--- src/rtl/ic_xbar.sv ---
// ic_xbar: NM-master x NS-slave crossbar for the req/gnt + recv/ack memory bus.
// Each slave arbitrates round-robin among idle masters that decode to it.
// Addresses that hit no slave are answered by a per-master error responder.
//
// state   | meaning
// M_IDLE  | master has nothing outstanding; its request may be granted
// M_WAIT  | master granted; response muxed from latched target until recv & ack
// S_FREE  | slave arbitrating; winner's payload drives s_*, s_req = 1
// S_OWNED | slave serving its owner; s_req = 0 until owner sees recv & ack
module ic_xbar #(
  parameter int                NM        = 2,
  parameter int                NS        = 3,
  parameter logic [NS*32-1:0]  MAP_MATCH = {NS{32'h0}},
  parameter logic [NS*32-1:0]  MAP_MASK  = {NS{32'hFFFF_FFFF}}
) (
  input  logic              g_clk,
  input  logic              g_resetn,
  input  logic [NM-1:0]     m_req,
  input  logic [NM-1:0]     m_wen,
  input  logic [4*NM-1:0]   m_strb,
  input  logic [32*NM-1:0]  m_wdata,
  input  logic [32*NM-1:0]  m_addr,
  output logic [NM-1:0]     m_gnt,
  output logic [NM-1:0]     m_recv,
  input  logic [NM-1:0]     m_ack,
  output logic [NM-1:0]     m_error,
  output logic [32*NM-1:0]  m_rdata,
  output logic [NS-1:0]     s_req,
  output logic [NS-1:0]     s_wen,
  output logic [4*NS-1:0]   s_strb,
  output logic [32*NS-1:0]  s_wdata,
  output logic [32*NS-1:0]  s_addr,
  input  logic [NS-1:0]     s_gnt,
  input  logic [NS-1:0]     s_recv,
  output logic [NS-1:0]     s_ack,
  input  logic [NS-1:0]     s_error,
  input  logic [32*NS-1:0]  s_rdata
);

  // Target index NS selects the internal error responder.
  localparam int TW = $clog2(NS + 1);
  localparam int PW = (NM > 1) ? $clog2(NM) : 1;
  localparam logic [TW-1:0] ERR_TGT = TW'(NS);

  typedef enum logic {M_IDLE, M_WAIT}  mst_state_e;
  typedef enum logic {S_FREE, S_OWNED} slv_state_e;

  logic [NM-1:0] req_v;
  logic [TW-1:0] dec_tgt [NM];

  mst_state_e    mst_q  [NM];
  mst_state_e    mst_d  [NM];
  logic [TW-1:0] tgt_q  [NM];
  logic [TW-1:0] tgt_d  [NM];

  slv_state_e    slv_q  [NS];
  slv_state_e    slv_d  [NS];
  logic [PW-1:0] own_q  [NS];
  logic [PW-1:0] own_d  [NS];
  logic [PW-1:0] ptr_q  [NS];
  logic [PW-1:0] ptr_d  [NS];
  logic          lock_q [NS];
  logic          lock_d [NS];
  logic [PW-1:0] lidx_q [NS];
  logic [PW-1:0] lidx_d [NS];

  logic          win_vld [NS];
  logic [PW-1:0] win_idx [NS];

  // Requests are masked during reset so no grant or s_req escapes in that cycle.
  assign req_v = m_req & {NM{g_resetn}};

  // Address decode: lowest-index hit wins, no hit selects the error responder.
  always_comb begin
    for (int m = 0; m < NM; m++) begin
      dec_tgt[m] = ERR_TGT;
      for (int s = NS - 1; s >= 0; s--) begin
        if ((m_addr[32*m +: 32] & MAP_MASK[32*s +: 32]) == MAP_MATCH[32*s +: 32])
          dec_tgt[m] = TW'(s);
      end
    end
  end

  // Per-slave arbitration, payload mux, ack forwarding and next-state.
  always_comb begin
    s_req   = '0;
    s_wen   = '0;
    s_strb  = '0;
    s_wdata = '0;
    s_addr  = '0;
    s_ack   = '0;
    for (int s = 0; s < NS; s++) begin
      int w;
      int j;
      w          = 0;
      j          = 0;
      win_vld[s] = 1'b0;
      win_idx[s] = '0;
      slv_d[s]   = slv_q[s];
      own_d[s]   = own_q[s];
      ptr_d[s]   = ptr_q[s];
      lock_d[s]  = lock_q[s];
      lidx_d[s]  = lidx_q[s];
      if (slv_q[s] == S_FREE) begin
        // A stalled request keeps its master selected; otherwise round-robin.
        if (lock_q[s] && req_v[lidx_q[s]] && mst_q[lidx_q[s]] == M_IDLE &&
            dec_tgt[lidx_q[s]] == TW'(s)) begin
          win_vld[s] = 1'b1;
          win_idx[s] = lidx_q[s];
        end else begin
          for (int k = NM - 1; k >= 0; k--) begin
            j = (int'(ptr_q[s]) + k) % NM;
            if (req_v[j] && mst_q[j] == M_IDLE && dec_tgt[j] == TW'(s)) begin
              win_vld[s] = 1'b1;
              win_idx[s] = PW'(j);
            end
          end
        end
        if (win_vld[s]) begin
          w                   = int'(win_idx[s]);
          s_req[s]            = 1'b1;
          s_wen[s]            = m_wen[w];
          s_strb[4*s +: 4]    = m_strb[4*w +: 4];
          s_wdata[32*s +: 32] = m_wdata[32*w +: 32];
          s_addr[32*s +: 32]  = m_addr[32*w +: 32];
          if (s_gnt[s]) begin
            slv_d[s]  = S_OWNED;
            own_d[s]  = win_idx[s];
            ptr_d[s]  = PW'((w + 1) % NM);
            lock_d[s] = 1'b0;
          end else begin
            lock_d[s] = 1'b1;
            lidx_d[s] = win_idx[s];
          end
        end else begin
          lock_d[s] = 1'b0;
        end
      end else begin
        lock_d[s] = 1'b0;
        s_ack[s]  = m_ack[own_q[s]];
        if (s_recv[s] && m_ack[own_q[s]])
          slv_d[s] = S_FREE;
      end
    end
  end

  // Per-master grant, response mux (slave or error responder) and next-state.
  always_comb begin
    m_gnt   = '0;
    m_recv  = '0;
    m_error = '0;
    m_rdata = '0;
    for (int m = 0; m < NM; m++) begin
      int  t;
      logic g;
      logic r;
      t        = 0;
      g        = 1'b0;
      r        = 1'b0;
      mst_d[m] = mst_q[m];
      tgt_d[m] = tgt_q[m];
      if (mst_q[m] == M_IDLE) begin
        if (req_v[m]) begin
          if (dec_tgt[m] == ERR_TGT) begin
            g = 1'b1;
          end else begin
            t = int'(dec_tgt[m]);
            g = win_vld[t] && (win_idx[t] == PW'(m)) && s_gnt[t];
          end
        end
        m_gnt[m] = g;
        if (g) begin
          mst_d[m] = M_WAIT;
          tgt_d[m] = dec_tgt[m];
        end
      end else begin
        if (tgt_q[m] == ERR_TGT) begin
          r          = 1'b1;
          m_error[m] = 1'b1;
        end else begin
          t                   = int'(tgt_q[m]);
          r                   = s_recv[t];
          m_error[m]          = s_error[t];
          m_rdata[32*m +: 32] = s_rdata[32*t +: 32];
        end
        m_recv[m] = r;
        if (r && m_ack[m])
          mst_d[m] = M_IDLE;
      end
    end
  end

  // State registers with synchronous active-low reset.
  always_ff @(posedge g_clk) begin
    if (!g_resetn) begin
      for (int m = 0; m < NM; m++) begin
        mst_q[m] <= M_IDLE;
        tgt_q[m] <= '0;
      end
      for (int s = 0; s < NS; s++) begin
        slv_q[s]  <= S_FREE;
        own_q[s]  <= '0;
        ptr_q[s]  <= '0;
        lock_q[s] <= 1'b0;
        lidx_q[s] <= '0;
      end
    end else begin
      for (int m = 0; m < NM; m++) begin
        mst_q[m] <= mst_d[m];
        tgt_q[m] <= tgt_d[m];
      end
      for (int s = 0; s < NS; s++) begin
        slv_q[s]  <= slv_d[s];
        own_q[s]  <= own_d[s];
        ptr_q[s]  <= ptr_d[s];
        lock_q[s] <= lock_d[s];
        lidx_q[s] <= lidx_d[s];
      end
    end
  end

endmodule

--- config.mk ---
export PLATFORM = asap7
export DESIGN_NAME = ic_xbar
export DESIGN_NICKNAME = d
export VERILOG_FILES = /design/src/rtl/ic_xbar.sv
export SDC_FILE = /design/constraint.sdc
export NUM_CORES = 1
export LEC_CHECK = 0
export BUFFER_PORTS_ARGS = -buffer_cell BUFx3_ASAP7_75t_R
export CORE_AREA = 1 1 17.1 17.3
export CORNER = WC
export CTS_BUF_LIST = BUFx4_ASAP7_75t_R BUFx8_ASAP7_75t_R
export DETAILED_ROUTE_END_ITERATION = 16
export DIE_AREA = 0 0 18.1 18.3
export GPL_TIMING_DRIVEN = 0
export REMOVE_ABC_BUFFERS = 1
export SETUP_SLACK_MARGIN = 50.0
export SLEW_MARGIN = 20
export SYNTH_ARGS = -nofsm -noshare
export SYNTH_HDL_FRONTEND = slang
export SYNTH_SLANG_ARGS = --single-unit
--- constraint.sdc ---
# times in ps, capacitances in fF
create_clock -name g_clk -period 980 [get_ports g_clk]
set_clock_uncertainty 5 [all_clocks]
set_input_delay 196 -clock g_clk [delete_from_list [all_inputs] [get_ports g_clk]]
set_output_delay 196 -clock g_clk [all_outputs]
set_load 5 [all_outputs]
### Word-level counts from Yosys, hierarchy flattened

Memories as Yosys holds them, arrays and structs flattened.
Cells that the tools add are included.

| cells by class | value |
|---|---|
| eq/ne operators | 10 |
| add/sub/neg operators | 6 |
| multiplexer cells | 250 |
| reduce and logical (&&, ||, !) cells | 35 |
| shifts and indexed selects | 11 |
| order comparisons | 30 |
| bitwise gates (word level) | 44 |

Operators with widths:

| kind | number |
|---|---|
| two-way mux 32 bit | 16 |
| variable part select 64 x 7 -> 32 bit | 6 |
| greater-or-equal comparator 32 x 2 -> 1 bit (second input constant) | 6 |
| variable part select 96 x 8 -> 32 bit | 2 |
| two-way mux 1 bit | 183 |
| inverter 1 -> 32 bit | 3 |
| inverter 32 bit | 3 |
| two-way mux 2 bit | 35 |
| greater-or-equal comparator 32 x 3 -> 1 bit (second input constant) | 2 |
| logical NOT 32 bit | 2 |
| inverter 2 -> 32 bit | 2 |
| logical AND 1 bit | 30 |
| < comparator 1 x 2 -> 1 bit (second input constant) | 12 |
| two-way mux 4 bit | 6 |
| variable part select 8 x 4 -> 4 bit | 3 |
| < comparator 2 x 3 -> 1 bit (second input constant) | 7 |
| binary-select mux 1 bit (select 2 bit) | 10 |
| bitwise OR 1 bit | 19 |
| equality test 2 bit (second input constant) | 7 |
| inverter 1 bit | 10 |
| adder 1 bit (second input constant) | 6 |
| equality test 2 x 1 -> 1 bit (second input constant) | 3 |
| greater-or-equal comparator 2 bit (second input constant) | 3 |
| logical NOT 2 bit | 3 |
| 3 further kinds | 7 |

| word-level totals | value |
|---|---|
| input port bits | 249 |
| memories | 7 |
| output and inout bits | 283 |
| RAM bits | 21 |
| logic and storage cells | 393 |
| register bits | 0 |

Memory list:

| name | depth | width | read ports | clocked after Yosys merged registers in | wr ports | line | RTL |
|---|---|---|---|---|---|---|---|
| tgt_q | 2 | 2 | 2 | 0 | 2 | 53 | `logic [TW-1:0] tgt_q [NM];` |
| lidx_q | 3 | 1 | 3 | 0 | 3 | 64 | `logic [PW-1:0] lidx_q [NS];` |
| lock_q | 3 | 1 | 3 | 0 | 3 | 62 | `logic lock_q [NS];` |
| own_q | 3 | 1 | 3 | 0 | 3 | 58 | `logic [PW-1:0] own_q [NS];` |
| ptr_q | 3 | 1 | 3 | 0 | 3 | 60 | `logic [PW-1:0] ptr_q [NS];` |
| slv_q | 3 | 1 | 3 | 0 | 3 | 56 | `slv_state_e slv_q [NS];` |
| +1 memories | -- | -- | -- | -- | -- | -- |  |

### Logic depth before layout (Yosys ltp)

An unclocked memory read counts as a cell.

| depth | value |
|---|---|
| word-level depth | 26 |
| gate-level depth with buffers | 8 |
| depth with buffers taken out | 6 |

### Worst setup path before layout

No wires, ideal clock.

| timing path | value |
|---|---|
| path kind | input -> output |
| from | input port m_addr[41] |
| to | output port s_strb[0] |
| arrival | 616.3 ps |
| slack | 162.7 ps |
| stages on the path | 8 |
| path buffers | 2 |
| required time | 779.0 ps |
| path through | OR4x1 > OR5x1 > OR3x1 > NOR3x1 > OA21x2 > BUFx3 > BUFx3 > OA21x2 |

| between the ends | value |
|---|---|
| longest elaborated chain between the ends | 14 |
| elaborated cells on any way between the ends | 28 |
| classes of those cells | shift (1); mux (20); reduce/logical (7) |

RTL lines:

| element | line | RTL |
|---|---|---|
| start: declaration | 22 | `input logic [32*NM-1:0] m_addr,` |
| logical NOT 32 bit (*) | 78 | `if ((m_addr[32*m +: 32] & MAP_MASK[32*s +: 32]) == MAP_MATCH[32*s +: 32])` |
| two-way mux 2 bit (*) | 78 |  |
| two-way mux 2 bit (implied by the code) (3 in a row) | 113 | `if (req_v[j] && mst_q[j] == M_IDLE && dec_tgt[j] == TW'(s)) begin` |
| logical NOT 2 bit | 113 |  |
| logical AND 1 bit | 113 |  |
| two-way mux 1 bit (2 in a row) | 113 |  |
| two-way mux 1 bit | 106 | `if (lock_q[s] && req_v[lidx_q[s]] && mst_q[lidx_q[s]] == M_IDLE &&` |
| two-way mux 1 bit | 104 | `if (slv_q[s] == S_FREE) begin` |
| variable part select 8 x 4 -> 4 bit | 123 | `s_strb[4*s +: 4] = m_strb[4*w +: 4];` |
| two-way mux 4 bit (*) | 119 | `if (win_vld[s]) begin` |
| two-way mux 4 bit (*) | 104 |  |
| end: declaration | 30 | `output logic [4*NS-1:0] s_strb,` |

Mark *: on every way between the ends. The rest lies on a longest branch, timed or not. The select of a mux whose other input is x is not followed.

### Worst setup path in the final report

| timing path | value |
|---|---|
| from | input port m_addr[41] |
| to | output port s_strb[1] |

The elaborated chain is that of the path after synthesis.

==> results.yml <==
status:
  status: "finished clean"
drt:
  drt_wl_total_mm: 1.820
  postRouteAntennaNets: 0
  drtIter0Drc: 128
  via_per_inst: 5.568
  vias: 4989
  wl_per_cell_um: 2.031
  dr.pass1.iters: 3
  route.detailed.drc: 0
sta:
  setup_violations: 0
  maxSlewViolCount: 0
  rsz0062_at_grt: "true"
  period_needed_ps: 915.9
  fin_hold_ws_ps: 73.20
  slew_headroom_pct: 59.71
  finalCritPeriodShare_pct: 93.46
  clock.fmax_mhz: 1092
  tightest_slew_ps: 128.9
  worst_slack_ps: 64.09
  final.setup.tns_ps: 0
  hold_viol_final: 0
setup_path:
  critPathBufInv: 5
  cp_num_cells: 11
  slowest_stage: "OR5x1"
  worstPathArrival_ps: 715
  r2r_slack_ps: 544
  slowest_delay_ps: 72
  reg2reg_from: "mst_q[1]"
  cp_common_cell: "BUFx3"
  critPathKind: "input pin to output port"
  cp_cell_sequence: "BUFx3 -> OR4x1 -> OR5x1 -> OR3x1 -> OR3x2 -> BUFx6f -> BUFx4f -> BUFx3 -> OA21x2 -> OA21x2 -> BUFx3"
  critPathLaunchType: "input pin"
  end_kind: "output port"
  r2r-end: "lock_q[0][0]"
  path_delay_family: "simple AND/OR/NAND/NOR gates"
  worstPathRequired_ps: 779
  r2r_cells: 6
  cp_max_fo: 10
cells_and_area:
  area_growth_pct: 56.52
  seq_area_um2: 3.237
  finish.utilization_pct: 26.46
  stdcell_count: 896
  nets: 1026
  multiInputGateArea_um2: 24.60
  drive_above_1_share_pct: 54.90
  nFillCells: 1216
  diodes: 0
  design_area_um2: 68.76
clocking:
  root_buffer: "BUFx4"
  cts_sinks: 11
  cts-buffers-inserted: 3
  cts_hold_buf: 0
  path_clk_slew_ps: 24
  htreeDepth: 1
  cts_buffer_depth: 2
  cts_tree: "done"
  clk_latency_ps: 69
yosys:
  synth-simple-area-share_pct: 31.30
  synthAdderAreaFrac_pct: 0
  synth.yosys.warnings: 6
  syn-cell-area_um2: 43.93
  synth_comb_area_leader: "buffers and inverters"
  synth_compound_area_share_pct: 24.43
  syn_area_per_cell_um2: 0.08929
  synth.yosys.seq_area_share_pct: 7.302
  synth_cell_types: 25
  synth_seq_cells: 11
  synth-xor-area-share_pct: 0
  syn-instance-count: 492
floorplanning:
  io_pins: 532
  initial_utilization_pct: 16.91
  core_um2: 259.8
  row_count: 60
  die_area_um2: 331.2
  die_x_um: 18.10
  die_y_um: 18.30
hold_path:
  hold_end: "slv_q[0][2]"
  min_path_type: "flop to flop"
  min_path_cells: 1
  hold_path.startpoint: "slv_q[0][2]"
global_route:
  grt_max_degree: 23
  grt_pass1_vias: 4905
  overflow: 0
  grt_pass1_wl_mm: 2.604
  grt_use_total_pct: 6.055
placement:
  place_ws_ps: 16.16
  port_buffers: 291
  hpwl_mm: 1.610
  dpl_cell_area_um2: 67.91
  gp_congestion: 0.5933
  dp.cells: 886
power:
  ir_drop_uv: 538.7
  power.leakage_nw: 1095
  total_power_mw: 0.07538
  power.density_nw_per_um2: 1096
flow_run:
  drv_cap: 0
[registers in the layout, indices dropped and copies added (netlist names)]
name / count
tgt_q: 2
slv_q: 3
lidx_q: 1
own_q: 1
lock_q: 1
mst_q: 2
ptr_q: 1
[how the worst max path moves through the flow]
| stage | to | startpoint |
|---|---|---|
| after floorplan | s_strb[0] | m_addr[41] |
| after global placement | s_wdata[2] | m_addr[41] |
| after detailed placement | s_wdata[2] | m_addr[41] |
| after CTS | s_wdata[2] | m_addr[0] |
| after global routing | s_strb[1] | m_addr[41] |
| final | s_strb[1] | m_addr[41] |
[area by class of cell]
class / count / share of cell area (%)
timing repair buffer: 319 / 41.96
multi-input combinational: 255 / 35.77
tap: 120 / 5.089
inverter: 15 / 0.9966
clock buffer: 3 / 0.4453
sequential: 11 / 4.707
clock inverter: 1 / 0.08482
tie: 172 / 10.94
[where the power goes]
part	switching (mW)	internal (mW)	total, mW
clock	0.00371	0.00450	0.00821
sequential	0.000989	0.0110	0.0120
combinational	0.0333	0.0208	0.0552
[cells in the mapped netlist (all sizes together)]
cell type  number  area share (%)
AO32            1            0.27
AND3          106              21
OA33            2            0.66
OR3             6             1.2
OR4            13             3.0
OA211           2            0.53
AO21            8             1.6
OR5             4             1.1
AOI211          2            0.80
NOR3            3             1.1
BUF           211              35
NAND2           8             1.6
AND2            7             1.4
OAI21           1            0.27
AOI21           1            0.27
AND4            1            0.23
INV            15             1.5
AO22            1            0.30
TIELO           1            0.10
DFFHQN         11             7.3
OR2             1            0.20
OA21           85              20
NOR2            2            0.40
[placed cells by master, fill, tap and decap left out, drive strengths merged]
| cell | count |
|---|---|
| AND3 | 106 |
| OR4 | 13 |
| NOR2 | 2 |
| AOI211 | 2 |
| AO22 | 1 |
| AND4 | 1 |
| OR2 | 1 |
| BUF | 322 |
| AO21 | 8 |
| NOR3 | 3 |
| OAI21 | 1 |
| OA21 | 86 |
| AND2 | 7 |
| AO32 | 1 |
| DFFHQN | 11 |
| TIELO | 172 |
| OA33 | 2 |
| OA211 | 2 |
| INV | 16 |
| OR5 | 4 |
| NAND2 | 8 |
| OR3 | 6 |
| AOI21 | 1 |
[routing by layer]
metal | vias to the layer above | routed length [um] | global-route usage, % | share of wire [%]
M7 | - | 0 | 0 | 0
M6 | 0 | 0 | 0 | 0
M5 | 0 | 159 | 2.722 | 8.7
M4 | 225 | 330 | 4.803 | 18
M3 | 566 | 739 | 10.80 | 41
M2 | 2281 | 591 | 11.78 | 32
M1 | 1917 | - | - | -
[worst register-to-register path, stage delays in order, from the launching register on]
cell and delay [ps]:
DFFHQNx1 86, AND3x1 70, INVx1 42, NOR3x1 37
BUFx4f 46, OA21x2 82, AND2x2 52
[logic make-up after synthesis]
| kind of cell | Yosys count |
|---|---|
| other | 1 |
| buffers and inverters | 226 |
| DFF | 11 |
| AOI/OAI and AO/OA | 103 |
| and+or+nand+nor | 151 |
[repair_timing]
action | CTS | global route
endpoints found under the setup margin | 38 | 20
gates resized for setup | 1 | 0
setup buffers | 1 | 4
gates cloned | 1 | 0
pin swaps | 2 | 2
(Power assumes the default switching activity.)
